$ cat config.mk
export PLATFORM = ihp-sg13g2
export DESIGN_NAME = uart_rx_flat
export DESIGN_NICKNAME = d
export VERILOG_FILES = /design/src/rtl/uart_rx_if.sv /design/src/rtl/uart_rx.sv /design/src/flat_wrapper.sv
export SDC_FILE = /design/constraint.sdc
export NUM_CORES = 1
export LEC_CHECK = 0
export ABC_AREA = 1
export BUFFER_PORTS_ARGS = -buffer_cell sg13g2_buf_2
export CAP_MARGIN = 20
export CORE_MARGIN = 22
export CORE_UTILIZATION = 53
export CTS_BUF_LIST = sg13g2_buf_8
export DETAILED_ROUTE_END_ITERATION = 16
export PLACE_DENSITY = 0.78
export SLEW_MARGIN = 20
export SYNTH_ARGS = -nofsm -noshare
export SYNTH_HDL_FRONTEND = slang
export SYNTH_SLANG_ARGS = --single-unit
$ cat constraint.sdc
create_clock -name clk -period 0.95 [get_ports clk]
set_input_delay 0.1425 -clock clk [delete_from_list [all_inputs] [get_ports clk]]
set_output_delay 0.1425 -clock clk [all_outputs]
set_load 0.02 [all_outputs]
$ cat src/rtl/uart_rx_if.sv
// uart_rx_if: receive-side bundle of a UART receiver.
//   RX        serial line, idle high, asynchronous to the core clock
//   rx_ready  consumer accepts rx_data when rx_valid & rx_ready
//   rx_data   received byte, LSB = first data bit on the line
//   rx_valid  rx_data holds an unconsumed byte
//   frame_err 1-cycle pulse: stop bit sampled low
//   overrun   1-cycle pulse: new byte dropped, holding register full
//   busy      receiver is inside a frame
// master drives the line and consumes bytes; slave is the receiver.
interface uart_rx_if #(
    parameter int DATA_BITS = 8
);
    logic                 RX;
    logic                 rx_ready;
    logic [DATA_BITS-1:0] rx_data;
    logic                 rx_valid;
    logic                 frame_err;
    logic                 overrun;
    logic                 busy;
    modport master (output RX, rx_ready, input rx_data, rx_valid, frame_err, overrun, busy);
    modport slave (input RX, rx_ready, output rx_data, rx_valid, frame_err, overrun, busy);
endinterface

$ cat src/rtl/uart_rx.sv
// uart_rx: 8N1-style UART receiver with a valid/ready holding register.
//   clk  core clock, rising edge
//   rst  asynchronous active-high reset
//   bus  uart_rx_if.slave: RX in, rx_ready in; rx_data, rx_valid, frame_err, overrun, busy out
module uart_rx #(
    parameter int CLK_FREQ  = 50_000_000,
    parameter int BAUD_RATE = 115200,
    parameter int DATA_BITS = 8
) (
    input logic      clk,
    input logic      rst,
    uart_rx_if.slave bus
);
    localparam int CPB = CLK_FREQ / BAUD_RATE;
    localparam int CW  = $clog2(CPB);
    localparam int BW  = $clog2(DATA_BITS);
    localparam logic [CW-1:0] HALF_END = CW'(CPB / 2 - 1);
    localparam logic [CW-1:0] BIT_END  = CW'(CPB - 1);
    localparam logic [BW-1:0] LAST_BIT = BW'(DATA_BITS - 1);

    if (CPB < 4) begin : g_cpb_chk
        $error("uart_rx: CLK_FREQ/BAUD_RATE must be at least 4");
    end

    typedef enum logic [1:0] {IDLE, START, DATA, STOP} state_t;

    state_t               state, state_n;
    logic                 rx_m, rx_s, rx_d;
    logic [CW-1:0]        clk_cnt, clk_cnt_n;
    logic [BW-1:0]        bit_cnt, bit_cnt_n;
    logic [DATA_BITS-1:0] shreg, shreg_n, data_n;
    logic                 valid_n, ferr_n, ovr_n;

    assign bus.busy = (state != IDLE);

    // rx_m/rx_s synchronise the line; rx_d is one more stage for falling-edge detection.
    always_ff @(posedge clk or posedge rst) begin
        if (rst) begin
            rx_m          <= 1'b1;
            rx_s          <= 1'b1;
            rx_d          <= 1'b1;
            state         <= IDLE;
            clk_cnt       <= '0;
            bit_cnt       <= '0;
            shreg         <= '0;
            bus.rx_data   <= '0;
            bus.rx_valid  <= 1'b0;
            bus.frame_err <= 1'b0;
            bus.overrun   <= 1'b0;
        end else begin
            rx_m          <= bus.RX;
            rx_s          <= rx_m;
            rx_d          <= rx_s;
            state         <= state_n;
            clk_cnt       <= clk_cnt_n;
            bit_cnt       <= bit_cnt_n;
            shreg         <= shreg_n;
            bus.rx_data   <= data_n;
            bus.rx_valid  <= valid_n;
            bus.frame_err <= ferr_n;
            bus.overrun   <= ovr_n;
        end
    end

    // A byte loaded on the same edge a consumer takes the old one wins: valid stays set.
    always_comb begin
        state_n   = state;
        clk_cnt_n = clk_cnt + 1'b1;
        bit_cnt_n = bit_cnt;
        shreg_n   = shreg;
        data_n    = bus.rx_data;
        valid_n   = bus.rx_valid & ~bus.rx_ready;
        ferr_n    = 1'b0;
        ovr_n     = 1'b0;
        case (state)
            IDLE: begin
                clk_cnt_n = '0;
                if (rx_d && !rx_s) state_n = START;
            end
            START: if (clk_cnt == HALF_END) begin
                clk_cnt_n = '0;
                bit_cnt_n = '0;
                state_n   = rx_s ? IDLE : DATA;
            end
            DATA: if (clk_cnt == BIT_END) begin
                clk_cnt_n = '0;
                shreg_n   = {rx_s, shreg[DATA_BITS-1:1]};
                bit_cnt_n = bit_cnt + 1'b1;
                if (bit_cnt == LAST_BIT) state_n = STOP;
            end
            STOP: if (clk_cnt == BIT_END) begin
                clk_cnt_n = '0;
                state_n   = IDLE;
                if (!rx_s) ferr_n = 1'b1;
                else if (!bus.rx_valid || bus.rx_ready) begin
                    data_n  = shreg;
                    valid_n = 1'b1;
                end else ovr_n = 1'b1;
            end
        endcase
    end
endmodule

$ cat src/flat_wrapper.sv
// flat-port wrapper written by rule: the top's interface ports become plain ports
module uart_rx_flat 
#(
    parameter int CLK_FREQ  = 50_000_000,
    parameter int BAUD_RATE = 115200,
    parameter int DATA_BITS = 8
)
  (clk, rst, bus_RX, bus_rx_ready, bus_rx_data, bus_rx_valid, bus_frame_err, bus_overrun, bus_busy);
  uart_rx_if #(.DATA_BITS(DATA_BITS)) bus_i ();
  input logic clk;
  input logic rst;
  input wire logic [$bits(bus_i.RX)-1:0] bus_RX;
  input wire logic [$bits(bus_i.rx_ready)-1:0] bus_rx_ready;
  output wire logic [$bits(bus_i.rx_data)-1:0] bus_rx_data;
  output wire logic [$bits(bus_i.rx_valid)-1:0] bus_rx_valid;
  output wire logic [$bits(bus_i.frame_err)-1:0] bus_frame_err;
  output wire logic [$bits(bus_i.overrun)-1:0] bus_overrun;
  output wire logic [$bits(bus_i.busy)-1:0] bus_busy;
  assign bus_i.RX = bus_RX;
  assign bus_i.rx_ready = bus_rx_ready;
  assign bus_rx_data = bus_i.rx_data;
  assign bus_rx_valid = bus_i.rx_valid;
  assign bus_frame_err = bus_i.frame_err;
  assign bus_overrun = bus_i.overrun;
  assign bus_busy = bus_i.busy;
  uart_rx #(.CLK_FREQ(CLK_FREQ), .BAUD_RATE(BAUD_RATE), .DATA_BITS(DATA_BITS)) u_core (.clk(clk), .rst(rst), .bus(bus_i));
endmodule
==> results of run 1 <==
-- state kept, by name, indices dropped and copies added, names as in the netlist --
register and count:
u_core.rx_d 1, u_core.bus.rx_data 8, u_core.rx_m 1, u_core.shreg 8, u_core.bus.rx_valid 1, u_core.state 2
u_core.bus.overrun 1, u_core.bus.frame_err 1, u_core.rx_s 1, u_core.clk_cnt 9, u_core.bit_cnt 3
-- cells by family (layout without fill, tap and decap cells) --
| kind of cell | count (synthesis) | in the layout | share of synthesized area (%) |
|---|---|---|---|
| xor gates and xnor gates | 3 | 3 | 1.520 |
| DFF | 36 | 36 | 61.56 |
| buffers and inverters | 26 | 90 | 6.143 |
| AOI/OAI and AO/OA | 26 | 26 | 8.360 |
| and+or+nand+nor | 75 | 75 | 22.42 |
-- placed cells by master, fill, tap and decap left out, types with 2 or more instances in the layout --
master           instances
sg13g2_dfrbpq_1         30
sg13g2_inv_1            28
sg13g2_buf_1            28
sg13g2_nand2_1          20
sg13g2_o21ai_1          20
sg13g2_buf_2            17
sg13g2_nand2_2          15
sg13g2_buf_8            11
sg13g2_nor2_1            9
sg13g2_nor3_1            8
sg13g2_nand3_1           7
sg13g2_dfrbpq_2          6
sg13g2_nor3_2            4
sg13g2_nor2_2            4
sg13g2_a21oi_1           4
sg13g2_buf_4             3
sg13g2_nand2b_1          2
sg13g2_xnor2_1           2
sg13g2_inv_2             2
-- timing repair --
action                     in CTS  in global routing
hold buffers                    0                  0
setup buffers                   4                  4
gates resized for setup         6                 17
pin swaps                       4                  4
setup endpoints to repair      15                 30
-- layout make-up --
type / count / share of cell area, %
multi-input cells: 104 / 27.53
repair buffers: 50 / 12.43
flip-flops and latches: 36 / 49.22
clock buffers: 9 / 5.888
clock inverters: 7 / 1.057
inverters: 24 / 3.875
-- worst max-delay path by stage --
| stage | startpoint | to | slack (ps) | cells after the start |
|---|---|---|---|---|
| floorplan | u_core.clk_cnt[1] | u_core.shreg[0] | -4 | 7 |
| global placement | u_core.clk_cnt[1] | u_core.shreg[0] | 3 | 7 |
| detailed placement | u_core.clk_cnt[1] | u_core.clk_cnt[8] | -40 | 7 |
| CTS | u_core.clk_cnt[1] | u_core.bit_cnt[0] | -40 | 7 |
| global route | u_core.state[0] | u_core.state[0] | -180 | 7 |
| finish | u_core.clk_cnt[0] | u_core.bus.rx_data[4] | -80 | 9 |
-- per-layer routing --
metal / share of wire, % / wire, microns
Metal2: 56 / 2857
Metal3: 40 / 2034
Metal4: 4.3 / 222
Metal5: 0 / 0
-- critical path, delay by kind of cell, from the launching register on --
| kind | cells | cell delay, ps |
|---|---|---|
| buffers and inverters | 2 | 200 |
| AO/OA/AOI/OAI | 1 | 50 |
| AND/OR/NAND/NOR | 6 | 440 |
| flip-flops | 1 | 220 |
-- where the power goes --
| part | total (mW) | switching, mW | internal [mW] |
|---|---|---|---|
| clock network | 1.15 | 0.434 | 0.717 |
| logic | 0.506 | 0.325 | 0.181 |
| registers | 2.25 | 0.0555 | 2.20 |
==> run metrics, run 1 <==
result of the run finished with violations; failing checks negative setup slack; count of vias placed by the detailed router 1362; sum of negative setup slack -1434 ps; Mapped Cells 166; Placed Cells 206; path depth of the worst reg2reg path 9; leading post-synthesis cells by instance count 36 x sg13g2_dfrbpq_1, 31 x sg13g2_nand2_1, 22 x sg13g2_inv_1; number of global-route vias before repair 1339; highest ir drop seen on vdd 6.464 mV; Metal2 Use GR 13.15%; reg-to-reg endpoint u_core.bus.rx_data[4]; total iterations of the first detailed-routing run 4; worst reg-to-reg setup slack -80 ps; clock buffer count from CTS 9; series of cell instances along the critical path nand2_2 > nor3_2 > nand2_2 > buf_1 > nor2_2 > nand2_2 > buf_4 > nand2_1 > o21ai_1; HP Start bus_RX; clock tree from TritonCTS built; post-route core utilization 68.35%; dpl ws -36.21 ps; Final nets 229; post-synthesis to final-layout area growth 25.84%; final-layout fill cell count 243; Worst Tran Pin Value 235.7 ps; most frequent cell on the critical path sg13g2_nand2_2; cell with the largest stage delay on the worst path sg13g2_dfrbpq_2; unrepaired setup endpoints after global routing yes; antenna cells 0; number of maximum-capacitance violations 0; endpoint of the worst hold path u_core.rx_m; proportion of synthesized chip area in sequential cells 61.56%; FF/Latch Area 0.001774 sq mm; Metal4 demand-to-capacity share in global routing 0%; arrival time reported for the critical path endpoint 1090 ps; Period minus WS final 1035 ps; number of stages on the worst hold path 2; global-route congestion overflow total 0; number of standard cells in the final layout excluding fillers 230; standard cell core area 0.005274 sq mm; I/O pins 16; detailed-route DRC error count 0; CTS clk-pin slew, worst paths 30 ps; Setup Crit Path Kind flip-flop to flip-flop; H-tree depth 3; HP Class input port to flip-flop; WL final 5.114 mm; Global Route Metal3 Usage 7.881%; clock latency reported for the late side of the worst-skew pair 170 ps; average wire per standard cell 22.23 microns; setup slack of the critical path after layout -84.74 ps; Non-Filler Cell Area, Final 0.003605 sq mm; setup clock skew after layout 3.294 ps; post-route worst hold slack 78.36 ps; dominant synthesized flop cell sg13g2_dfrbpq_1; count of state elements after synthesis 36; share of layout cells above drive strength 1 28.70%; Netlist cell types 25; num rows 19; Root Buffer sg13g2_buf_8; total power per unit cell area 1085 mW/mm^2; pin count of the biggest net entering global routing 9; final slew viol count 0; number of synthesis warnings 1; mean instance size in the synthesized netlist 17.26 sq um; dominant cells by area after synthesis sg13g2_dfrbpq_1 62%, sg13g2_nand2_1 7.9%, sg13g2_o21ai_1 6.3%, sg13g2_inv_1 4.2%, sg13g2_nor3_1 3.2%; post-route clock period utilization 108.9%; multi-input combinational cell area 992.5 sq um; tap cell count 0; Final setup viols 24; violation count after the first detailed-route iteration 55; Clock Sink Count 36; initial antenna violation count 0; Clock Tree Buf Depth 2; area share of the leading cell type in the synthesized netlist 61.56%; area leader, netlist sg13g2_dfrbpq_1; pins over their fanout limit 0; reported leakage power 128.6 nW; Die Y 117.5 microns; die outline area 0.01381 sq mm; cell with the most instances after synthesis sg13g2_dfrbpq_1; worst-path maximum fanout 8; detailed-placement wirelength estimate 3.403 mm; Post-Syn Nets 170; Cell Area, Synth 0.002865 sq mm; Worst R2R Start u_core.clk_cnt[0]; post-detailed-placement cell area 0.003184 sq mm; Max Fclk 0.9664 GHz; starting density of the core 54.32%; Worst EP required 1000 ps; number of nets with antenna violations after detailed routing 0; global-route wire length before repair 7.768 mm; CP endpoint kind flip-flop; worst max-slew margin expressed relative to the limit 90.60%; overall power of the completed layout 3.910 mW; slowest stage delay, CP 220 ps; Critical Path Source Type flip-flop; width of the chip 117.5 microns; total global-route track usage 5.090%; number of failing hold endpoints at the final stage 0; busiest layer in global routing Metal2; weighted congestion reported at the end of routability-driven placement 0.4998; DR vias/cell 5.922; buffers added on ports 15
Power figures use the tool's default switching activity.
==> run 2: changes to the inputs <==
- BUFFER_PORTS_ARGS: -buffer_cell sg13g2_buf_2 -> default
- CORE_UTILIZATION: 53 -> 55
- DONT_BUFFER_PORTS: default -> 1
- PLACE_DENSITY: 0.78 -> 0.77
==> run metrics, run 2 (same netlist as run 1, synthesis figures left out) <==
post-route clock period utilization 107.8%; buffers added on ports 0; global-route wire length before repair 8.251 mm; average wire per standard cell 22.18 microns; num rows 18; max FFs per register 9; violation count after the first detailed-route iteration 73; weighted congestion reported at the end of routability-driven placement 0.4976; number of failing hold endpoints at the final stage 0; register with the highest flop count u_core.clk_cnt; CTS clk-pin slew, worst paths 30 ps; reported leakage power 108.2 nW; post-route core utilization 72.74%; pin count of the biggest net entering global routing 9; global-route congestion overflow total 0; clock share of power 29.0%; highest ir drop seen on vdd 6.614 mV; post-route worst hold slack 26.23 ps; detailed-route DRC error count 0; sum of Metal3 wire segment lengths after detailed routing 2.154 mm; total global-route track usage 5.558%; Root Buffer sg13g2_buf_8; switching power as a share of total power 20.48%; result of the run finished with violations; Worst EP required 980 ps; sequential share of power 57.4%; P_int 3.109 mW; arrival time reported for the critical path endpoint 1050 ps; Clock Tree Buf Depth 2; total iterations of the first detailed-routing run 4; failing checks negative setup slack; pins over their fanout limit 0; CP endpoint kind flip-flop; H-tree depth 3; Placed Cells 200; Critical Path Source Type flip-flop; post-detailed-placement cell area 0.003117 sq mm; post-synthesis to final-layout area growth 24.38%; WL Metal2 2.576 mm; total power per unit cell area 1097 mW/mm^2; clock latency reported for the late side of the worst-skew pair 170 ps; clock tree from TritonCTS built; Net Switching 800.8 uW; Non-Filler Cell Area, Final 0.003563 sq mm; slowest stage delay, CP 170 ps; Final setup viols 22; DR vias/cell 5.849; Metal4 Routed Length 259 microns; power share of the combinational group 13.5%; cell with the largest stage delay on the worst path sg13g2_dfrbpq_1; series of cell instances along the critical path nand2b_2 > nor3_2 > nand2_2 > nor2_2 > inv_2 > nand2_2 > nand2b_1 > o21ai_1; overall power of the completed layout 3.910 mW; Regs by FF count u_core.clk_cnt (9), u_core.bus.rx_data (8), u_core.shreg (8); HP Class input port to flip-flop; dpl ws -75.09 ps; number of standard cells in the final layout excluding fillers 225; worst max-slew margin expressed relative to the limit 90.64%; detailed-placement wirelength estimate 3.344 mm; Die Y 116.2 microns; number of maximum-capacitance violations 0; setup slack of the critical path after layout -73.96 ps; Max Fclk 0.9766 GHz; share of layout cells above drive strength 1 25.78%; standard cell core area 0.004899 sq mm; setup clock skew after layout 2.874 ps; final slew viol count 0; sum of negative setup slack -882.6 ps; tap cell count 0; initial antenna violation count 0; commonest cells after routing, fill and taps aside 35 x sg13g2_buf_1, 32 x sg13g2_dfrbpq_1, 28 x sg13g2_inv_1, 20 x sg13g2_o21ai_1, 18 x sg13g2_nand2_1; antenna cells 0; number of nets with antenna violations after detailed routing 0; count of vias placed by the detailed router 1316; most frequent cell on the critical path sg13g2_nand2_2; clock buffer count from CTS 9; width of the chip 116.2 microns; unrepaired setup endpoints after global routing yes; I/O pins 16; die outline area 0.01350 sq mm; Worst Tran Pin Value 234.6 ps; WL final 4.990 mm; Period minus WS final 1024 ps; Setup Crit Path Kind flip-flop to flip-flop; most common cell after layout, fill and taps aside sg13g2_buf_1; worst-path maximum fanout 6; starting density of the core 58.48%; number of global-route vias before repair 1343; Final nets 224; Clock Sink Count 36
run 2: cell count changes in the layout (fill, tap and decap cells not counted), moves of 2 or more:
cell	previous run	this run
sg13g2_dfrbpq_1	30	32
sg13g2_nand2_2	15	17
sg13g2_a21oi_1	4	1
sg13g2_a21oi_2	1	4
sg13g2_buf_2	17	7
sg13g2_dfrbpq_2	6	4
sg13g2_nand2_1	20	18
sg13g2_buf_4	3	1
sg13g2_buf_1	28	35
run 2: per-layer routing:
layer   share of wire (%)  track usage [%]
Metal5                  0                0
Metal3                 43            8.743
Metal2                 52            14.18
Metal4                5.2                0
run 2: worst paths after layout:
| kind | from | end | slack (ps) | cells after the start |
|---|---|---|---|---|
| worst max-delay path | u_core.clk_cnt[1] | u_core.bit_cnt[2] | -70 | 8 |
| worst min-delay path | bus_RX | u_core.rx_m | 30 | 1 |
| worst max register to register | u_core.clk_cnt[1] | u_core.bit_cnt[2] | -70 | 8 |
| worst min register to register | u_core.rx_m | u_core.rx_s | 190 | 0 |
| max in group asynchronous | rst | u_core.clk_cnt[4] | 480 | 2 |
| min in group asynchronous | rst | u_core.shreg[3] | 170 | 1 |
run 2: power by group through the flow:
stage | logic, mW | clock network (mW) | registers (mW)
after detailed placement | 0.454 | 0 | 2.25
after global routing | 0.594 | 1.22 | 2.25
after global placement | 0.447 | 0 | 2.25
after CTS | 0.478 | 1.16 | 2.24
after floorplan | 0.284 | 0 | 2.26
final | 0.529 | 1.14 | 2.25
run 2: final cells by class:
cell class / count / area (sq um)
Clock buffer: 9 / 212.3
Sequential cell: 36 / 1771
Inverter: 24 / 139.7
Multi-Input combinational cell: 104 / 1023
Fill cell: 206 / 1335
Timing Repair Buffer: 45 / 379.2
Clock inverter: 7 / 38.10
run 2: repair_timing:
item                                    4_1_cts  5_1_grt
setup buffers                                 6        3
pin swaps                                     3        2
gates cloned                                  0        0
hold buffers                                  0        0
gates resized for setup                      12       18
endpoints found under the hold margin         0        0
endpoints found under the setup margin       23       30
run 2: critical path: cells and delay by family (launching register included):
kind | cells | cell delay [ps]
buf+inv | 1 | 70
compound gates | 1 | 60
flops | 1 | 170
simple gates | 6 | 590
==> run 3: changes to the inputs <==
- CORE_UTILIZATION: 55 -> 40
- PLACE_DENSITY: 0.77 -> default
==> run metrics, run 3 (same netlist as run 1, synthesis figures left out) <==
total power per unit cell area 1105 mW/mm^2; path depth of the worst reg2reg path 8; tap cell count 0; endpoint of the worst hold path u_core.rx_m; total global-route track usage 4.220%; CTS clk-pin slew, worst paths 30 ps; setup slack of the critical path after layout -42.45 ps; worst-path maximum fanout 4; average wire per standard cell 21.25 microns; WL final 4.590 mm; max FFs per register 9; detailed-placement wirelength estimate 3.387 mm; antenna cells 0; dpl ws -32.14 ps; unrepaired setup endpoints after global routing yes; num rows 22; series of cell instances along the critical path buf_1 > nand2_2 > nor3_2 > nand3_1 > nor2b_2 > nand2_1 > nand2_1 > a21oi_1; hold-fix buffer count after cts 0; Root Buffer sg13g2_buf_8; sequential share of power 58.1%; slowest stage delay, CP 180 ps; HP Start bus_RX; number of global-route vias before repair 1276; starting density of the core 40.78%; weighted congestion reported at the end of routability-driven placement 0.4701; Max Fclk 1.008 GHz; share of layout cells above drive strength 1 25.00%; Worst R2R Start u_core.clk_cnt[1]; commonest cells after routing, fill and taps aside 32 x sg13g2_dfrbpq_1, 28 x sg13g2_inv_1, 26 x sg13g2_buf_1, 20 x sg13g2_o21ai_1, 19 x sg13g2_nand2_1; I/O pins 16; Final setup viols 8; initial antenna violation count 0; overall power of the completed layout 3.882 mW; failing checks negative setup slack; FF/Latch Area 0.001771 sq mm; clock buffer count from CTS 9; reported leakage power 238.3 nW; Clock Sink Count 36; multi-input combinational cell area 0.001003 sq mm; detailed-route DRC error count 0; critical path's top delay family simple AND/OR/NAND/NOR gates; final-layout fill cell count 400; number of nets with antenna violations after detailed routing 0; total iterations of the first detailed-routing run 4; arrival time reported for the critical path endpoint 1040 ps; Worst Tran Pin Value 229.2 ps; Die Y 128.6 microns; cell with the largest stage delay on the worst path sg13g2_dfrbpq_1; reg-to-reg endpoint u_core.clk_cnt[8]; Clock Tree Buf Depth 2; number of failing hold endpoints at the final stage 0; Period minus WS final 992.4 ps; number of maximum-capacitance violations 0; number of stages on the worst hold path 1; Final nets 215; worst max-slew margin expressed relative to the limit 90.86%; most common cell after layout, fill and taps aside sg13g2_dfrbpq_1; Setup Crit Path Kind flip-flop to flip-flop; die outline area 0.01655 sq mm; Critical Path Source Type flip-flop; violation count after the first detailed-route iteration 54; pins over their fanout limit 0; switching power as a share of total power 20.00%; Worst EP required 990 ps; worst reg-to-reg setup slack -40 ps; post-route clock period utilization 104.5%; clock latency reported for the late side of the worst-skew pair 170 ps; register with the highest flop count u_core.clk_cnt; HP Class input port to flip-flop; DR vias/cell 5.773; count of vias placed by the detailed router 1247; CP endpoint kind flip-flop; clock tree from TritonCTS built; setup clock skew after layout 5.695 ps; buffers added on ports 0; power share of the combinational group 12.7%; most frequent cell on the critical path sg13g2_nand2_1; width of the chip 128.6 microns; final slew viol count 0; global-route congestion overflow total 0; highest ir drop seen on vdd 10.39 mV; P_int 3.105 mW; Net Switching 776.3 uW; clock share of power 29.2%; pin count of the biggest net entering global routing 9; global-route wire length before repair 7.516 mm; Worst Path Buf+Inv 1; Regs by FF count u_core.clk_cnt (9), u_core.bus.rx_data (8), u_core.shreg (8); H-tree depth 3; standard cell core area 0.007025 sq mm; result of the run finished with violations; post-synthesis to final-layout area growth 22.61%
-- run 3: repair_timing --
action,in CTS,in global routing
endpoints found under the hold margin,0,0
resized for setup,9,15
setup buffers,5,2
pin swaps,2,0
endpoints found under the setup margin,11,31
-- run 3: how the worst max path moves through the flow --
stage                                  from           endpoint  slack (ps)  cells after the start
after floorplan           u_core.clk_cnt[1]    u_core.shreg[0]          -4                      7
after global placement    u_core.clk_cnt[1]    u_core.state[0]          -2                      7
after detailed placement    u_core.state[1]    u_core.state[0]         -30                      7
after CTS                 u_core.clk_cnt[1]    u_core.state[0]         -30                      6
after global routing      u_core.clk_cnt[1]  u_core.clk_cnt[8]        -120                      8
final                     u_core.clk_cnt[1]  u_core.clk_cnt[8]         -40                      8
-- run 3: layout make-up --
type / instances / area share [%]
Sequential cell: 36 / 50.41
Inverter: 24 / 3.977
Multi-Input combinational cell: 104 / 28.56
Clock inverter: 7 / 1.085
Clock buffer: 9 / 6.043
Timing Repair Buffer: 36 / 9.917
-- run 3: worst reg2reg max path, stage delays in order (launching register included) --
cell	delay (ps)
sg13g2_dfrbpq_1	180
sg13g2_buf_1	90
sg13g2_nand2_2	60
sg13g2_nor3_2	90
sg13g2_nand3_1	120
sg13g2_nor2b_2	110
sg13g2_nand2_1	90
sg13g2_nand2_1	60
sg13g2_a21oi_1	60
-- run 3: power by group through the flow --
stage               logic [mW]  clock network [mW]  registers, mW
finish                   0.493                1.13           2.26
global route             0.535                1.21           2.26
CTS                      0.473                1.15           2.25
detailed placement       0.458                   0           2.26
global placement         0.443                   0           2.26
floorplan                0.284                   0           2.26
-- run 3: layer usage --
metal	up-vias	routed length (microns)	global-route usage, %
Metal5	-	0	0
Metal4	0	70	0
Metal3	16	1919	6.549
Metal2	574	2600	10.89
Metal1	657	-	-
-- run 3: metrics by stage --
step | std cells | setup TNS, ps | hold WS (ps) | area (sq um) | util, %
final | 216 | -143.9 | 21.11 | 3513 | 50.00
after global routing | 216 | -2146 | 7.363 | 3513 | 50.00
after CTS | 216 | -68.85 | 13.03 | 3444 | 49.02
after detailed placement | 195 | -144.9 | 194.5 | 3112 | 44.29
after global placement | 195 | -2.069 | 189.7 | 3112 | 44.29
after floorplan | 166 | -7.349 | 183.6 | 2876 | -
